<file path="src/rtl/std_rrarb_reg.sv">
// std_rrarb_reg: round-robin arbiter feeding a single registered valid/ready output slot
module std_rrarb_reg #(
  parameter int REQ_COUNT = 4,
  parameter int DATA_WIDTH = 32,
  localparam int IDX_WIDTH = (REQ_COUNT > 1) ? $clog2(REQ_COUNT) : 1
) (
  input  logic                            clk,
  input  logic                            reset,
  input  logic [REQ_COUNT-1:0]            req_valid,
  input  logic [REQ_COUNT*DATA_WIDTH-1:0] req_data,
  output logic [REQ_COUNT-1:0]            req_ready,
  output logic                            out_valid,
  output logic [DATA_WIDTH-1:0]           out_data,
  output logic [IDX_WIDTH-1:0]            out_src,
  input  logic                            out_ready
);
  logic [IDX_WIDTH-1:0]  rr_ptr;
  logic [IDX_WIDTH-1:0]  winner;
  logic [IDX_WIDTH-1:0]  nxt_ptr;
  logic                  found;
  logic                  can_load;
  logic                  load;
  logic [DATA_WIDTH-1:0] data_arr [REQ_COUNT];

  for (genvar g = 0; g < REQ_COUNT; g++) begin : g_unpack
    assign data_arr[g] = req_data[g*DATA_WIDTH +: DATA_WIDTH];
  end

  // scan from the priority pointer, wrapping modulo REQ_COUNT, and take the first valid requester
  always_comb begin
    logic [IDX_WIDTH:0] s;
    found = 1'b0;
    winner = '0;
    for (int k = 0; k < REQ_COUNT; k++) begin
      s = {1'b0, rr_ptr} + (IDX_WIDTH+1)'(k);
      s = (s >= (IDX_WIDTH+1)'(REQ_COUNT)) ? s - (IDX_WIDTH+1)'(REQ_COUNT) : s;
      if (!found && req_valid[s[IDX_WIDTH-1:0]]) begin
        found = 1'b1;
        winner = s[IDX_WIDTH-1:0];
      end
    end
  end

  assign can_load  = ~out_valid | out_ready;
  assign load      = found & can_load & ~reset;
  assign req_ready = load ? (REQ_COUNT'(1) << winner) : '0;
  assign nxt_ptr   = (winner == IDX_WIDTH'(REQ_COUNT-1)) ? '0 : winner + 1'b1;

  // output slot: load the winner (replacing any draining entry), otherwise empty on drain
  always_ff @(posedge clk) begin
    if (reset) begin
      out_valid <= 1'b0;
      out_data  <= '0;
      out_src   <= '0;
      rr_ptr    <= '0;
    end else if (load) begin
      out_valid <= 1'b1;
      out_data  <= data_arr[winner];
      out_src   <= winner;
      rr_ptr    <= nxt_ptr;
    end else if (out_ready) begin
      out_valid <= 1'b0;
    end
  end
endmodule

</file>
<file path="config.mk">
export PLATFORM = asap7
export DESIGN_NAME = std_rrarb_reg
export DESIGN_NICKNAME = d
export VERILOG_FILES = /design/src/rtl/std_rrarb_reg.sv
export SDC_FILE = /design/constraint.sdc
export NUM_CORES = 1
export LEC_CHECK = 0
export BUFFER_PORTS_ARGS = -buffer_cell BUFx2_ASAP7_75t_R
export CAP_MARGIN = 20
export CORE_MARGIN = 1
export CORE_UTILIZATION = 25
export CORNER = WC
export CTS_CLUSTER_SIZE = 40
export DETAILED_ROUTE_END_ITERATION = 12
export GPL_TIMING_DRIVEN = 0
export HOLD_SLACK_MARGIN = 10.0
export PLACE_DENSITY_LB_ADDON = 0.25
export SYNTH_ARGS = -nofsm -noshare
export SYNTH_HDL_FRONTEND = slang
export SYNTH_SLANG_ARGS = --single-unit
</file>
<file path="constraint.sdc">
# times in ps, capacitances in fF
create_clock -name clk -period 370 [get_ports clk]
set_input_delay 18.5 -clock clk [delete_from_list [all_inputs] [get_ports clk]]
set_output_delay 18.5 -clock clk [all_outputs]
set_load 2 [all_outputs]
</file>
==> results.py <==
metrics = {
    "sta": {
        "rsz0062_at_grt": "yes",
        "final_hold_viol_count": 0,
        "setup_ws_ps": -115,
        "setup_viol": 40,
        "fin_crit_sh_pct": 131,
        "fin_setup_tns_ps": -3069,
        "max_slew_margin_pct": 74.7,
        "drv_slew": 0,
        "finClkSkew_ps": 5.89,
        "min_period_ps": 485,
        "worst_pin_slew_ps": 81.1,
        "max_freq_mhz": 2060,
        "timing.hold.ws_ps": 17.7,
    },
    "drt": {
        "highest_layer": "M5",
        "wl_m3_um": 924,
        "drt_iter0_markers": 181,
        "via_per_inst": 7.22,
        "drt_first_pass_iters": 4,
        "dr_wl_m4_um": 209,
        "ant_nets": 0,
        "wl_m2_um": 722,
        "routed_wl_um": 1980,
        "vias": 5809,
        "drc": 0,
        "wire_per_inst_um": 2.46,
    },
    "logic_synthesis": {
        "synth_seq_cells": 37,
        "synthTopCellsByCount": "OA211x2, BUFx2, INVx1, DFFHQNx1, OA21x2",
        "synthTopCellsByArea": "OA211x2, DFFHQNx1, AO221x1",
        "avgSynthCellArea_um2": 0.120,
        "yosysMostFrequentCell": "OA211x2",
        "synth_top_area_share_pct": 27.7,
        "synthesis.nets": 575,
        "syn-instance-count": 440,
        "synth_top_area_cell": "OA211x2",
        "synthFlopType": "DFFHQNx1",
        "ys_seq_area_share_pct": 20.5,
        "async_flop_share_pct": 0,
        "syn-cell-area_um2": 52.7,
        "yosysUniqueCellTypes": 28,
        "yosysWarnings": 1,
    },
    "worst_setup_path": {
        "crit_chain": "BUFx6f > OAI21x1 > AO221x1 > BUFx3 > BUFx6f > OA211x2 > AND2x4 > BUFx6f",
        "ff2ff_path_depth": 8,
        "cp.depth": 8,
        "crit_start": "rr_ptr[1]$_SDFFE_PP0P_",
        "crit_path_start_kind": "flop",
        "crit_buf_inv": 4,
        "r2r-start": "rr_ptr[0]$_SDFFE_PP0P_",
        "critPathMaxStageDelay_ps": 96,
        "required_ps": 352,
        "crit_arrival_ps": 467,
        "crit_family": "compound AO/OA/AOI/OAI gates",
        "crit_top_cell": "BUFx6f",
        "r2r_setup_slack_ps": -92,
        "endpoint_kind": "output port",
        "criticalPathCategory": "flop to output port",
        "rr_endpoint": "out_data[9]$_SDFFE_PP0P_",
        "crit_slowest_cell": "DFFHQNx1",
        "crit_fanout": 5,
    },
    "power": {
        "seq_power_share_pct": 27.0,
        "p_total_mw": 0.442,
        "ir_drop_v": 0.00202,
        "switchingPower_mw": 0.144,
        "power.share.clock_pct": 18.0,
        "power_density_nw_per_um2": 5630,
        "p_leak_nw": 994,
        "combPwrFrac_pct": 55.0,
        "swShare_pct": 32.6,
        "p_int_mw": 0.297,
    },
    "cts": {
        "cts.sinks": 37,
        "cts_buffers": 5,
        "root_buffer": "BUFx4",
        "h-tree-depth": 2,
        "insertion_delay_ps": 84,
        "clkTransAtPathRegs_ps": 37,
        "cts_tree": "done",
        "cts_buffer_depth": 2,
    },
    "die": {
        "rows": 53,
        "ios": 174,
        "coreArea_um2": 207,
        "die_area_um2": 273,
        "initial_utilization_pct": 25.5,
        "die_w_um": 16.5,
        "dieHeight_um": 16.5,
    },
    "cells_and_area": {
        "syn2layout_area_growth_pct": 48.7,
        "nNetsFinal": 833,
        "nFillCells": 1096,
        "fin_area_um2": 78.4,
        "diodes": 0,
        "seqCellArea_um2": 10.8,
        "multi_input_comb_area_um2": 35.2,
        "drive_gt1_share_pct": 74.2,
    },
    "global_routing": {
        "grt_first_pass_wirelength_um": 2800,
        "grt-ovfl-total": 0,
        "grt_pass1_vias": 5548,
        "grt_max_degree": 13,
        "grt_use_total_pct": 8.44,
    },
    "hold_path": {
        "min_delay_path_depth": 4,
        "min_to": "out_data[31]$_SDFFE_PP0P_",
        "hp-start": "req_data[95]",
        "hp-class": "primary input to flop",
    },
    "placement": {
        "port_buffers": 172,
        "gp_congestion": 0.574,
        "dp_hpwl_um": 1560,
        "place_area_um2": 69.5,
    },
    "run_status": {
        "violations": "setup timing",
        "status": "finished with violations",
    },
    "run": {
        "maxCapViolCount": 0,
    },
}
per-stage QoR:
stage	cells	worst slack (ps)	util, %
after floorplan	440	-55.6	-
after global routing	805	-134	37.9
after global placement	718	-76.2	33.5
final	805	-115	37.9
after CTS	786	-116	36.7
after detailed placement	718	-81.8	33.5
power by group through the flow:
stage	Sequential (mW)	Combinational, mW	Clock [mW]
6_report	0.119	0.243	0.0797
5_1_grt	0.120	0.253	0.0841
4_1_cts	0.119	0.233	0.0812
3_5_place_dp	0.123	0.213	0
3_3_place_gp	0.123	0.212	0
2_1_floorplan	0.123	0.158	0
placed cells by master, fill, tap and decap left out, drive strengths merged, types with 12 or more instances in the layout:
cell | netlist | routed
AND2 | 17 | 17
INV | 45 | 46
OA211 | 125 | 125
DFFHQN | 37 | 37
BUF | 64 | 322
AOI21 | 13 | 13
OA21 | 31 | 31
NAND2 | 12 | 12
AO221 | 27 | 27
AND3 | 17 | 17
worst reg2reg max path, delay by kind of cell, from the launching register on:
kind	cells	stage delay [ps]
AO/OA/AOI/OAI	3	158
buffers and inverters	3	113
flip-flops	1	103
AND/OR/NAND/NOR	2	83
routing by layer:
metal	global-route usage, %	up-vias
M7	0	-
M6	0	0
M5	3.68	0
M4	2.83	108
M3	16.7	391
M2	18.0	3097
M1	-	2213
cell type report:
class,count,area share [%]
Multi-Input combinational cell,294,44.8
Timing Repair Buffer,265,26.3
Sequential cell,37,13.8
Buffer,50,7.20
Tap cell,106,3.94
Inverter,45,2.55
Clock buffer,7,1.36
Clock inverter,1,0.0930
repair_timing:
item,CTS,global route
setup buffers,24,17
hold endpoints to repair,17,7
gates cloned,4,3
resized for setup,41,36
endpoints found under the setup margin,40,40
hold buffers,35,14
pin swaps,10,23
registers in the layout, indices dropped and copies added, names as in the netlist:
register and count:
out_data 32, out_src 2, out_valid 1, rr_ptr 2
how the worst max path moves through the flow:
stage	to	slack, ps
floorplan	out_data[0]$_SDFFE_PP0P_	-56
global placement	out_data[25]$_SDFFE_PP0P_	-76
detailed placement	out_data[20]$_SDFFE_PP0P_	-82
CTS	req_ready[0]	-116
global route	req_ready[0]	-134
finish	req_ready[0]	-115
kinds of logic (layout without fill, tap and decap cells):
logic type / after synthesis / in the layout / synth area share, %
flip-flops: 37 / 37 / 20.5
AO/OA/AOI/OAI: 236 / 236 / 55.7
AND/OR/NAND/NOR: 57 / 57 / 9.85
buffers and inverters: 109 / 368 / 13.7
XOR/XNOR: 1 / 1 / 0.304
No activity file was read; power rests on OpenSTA's default activity.
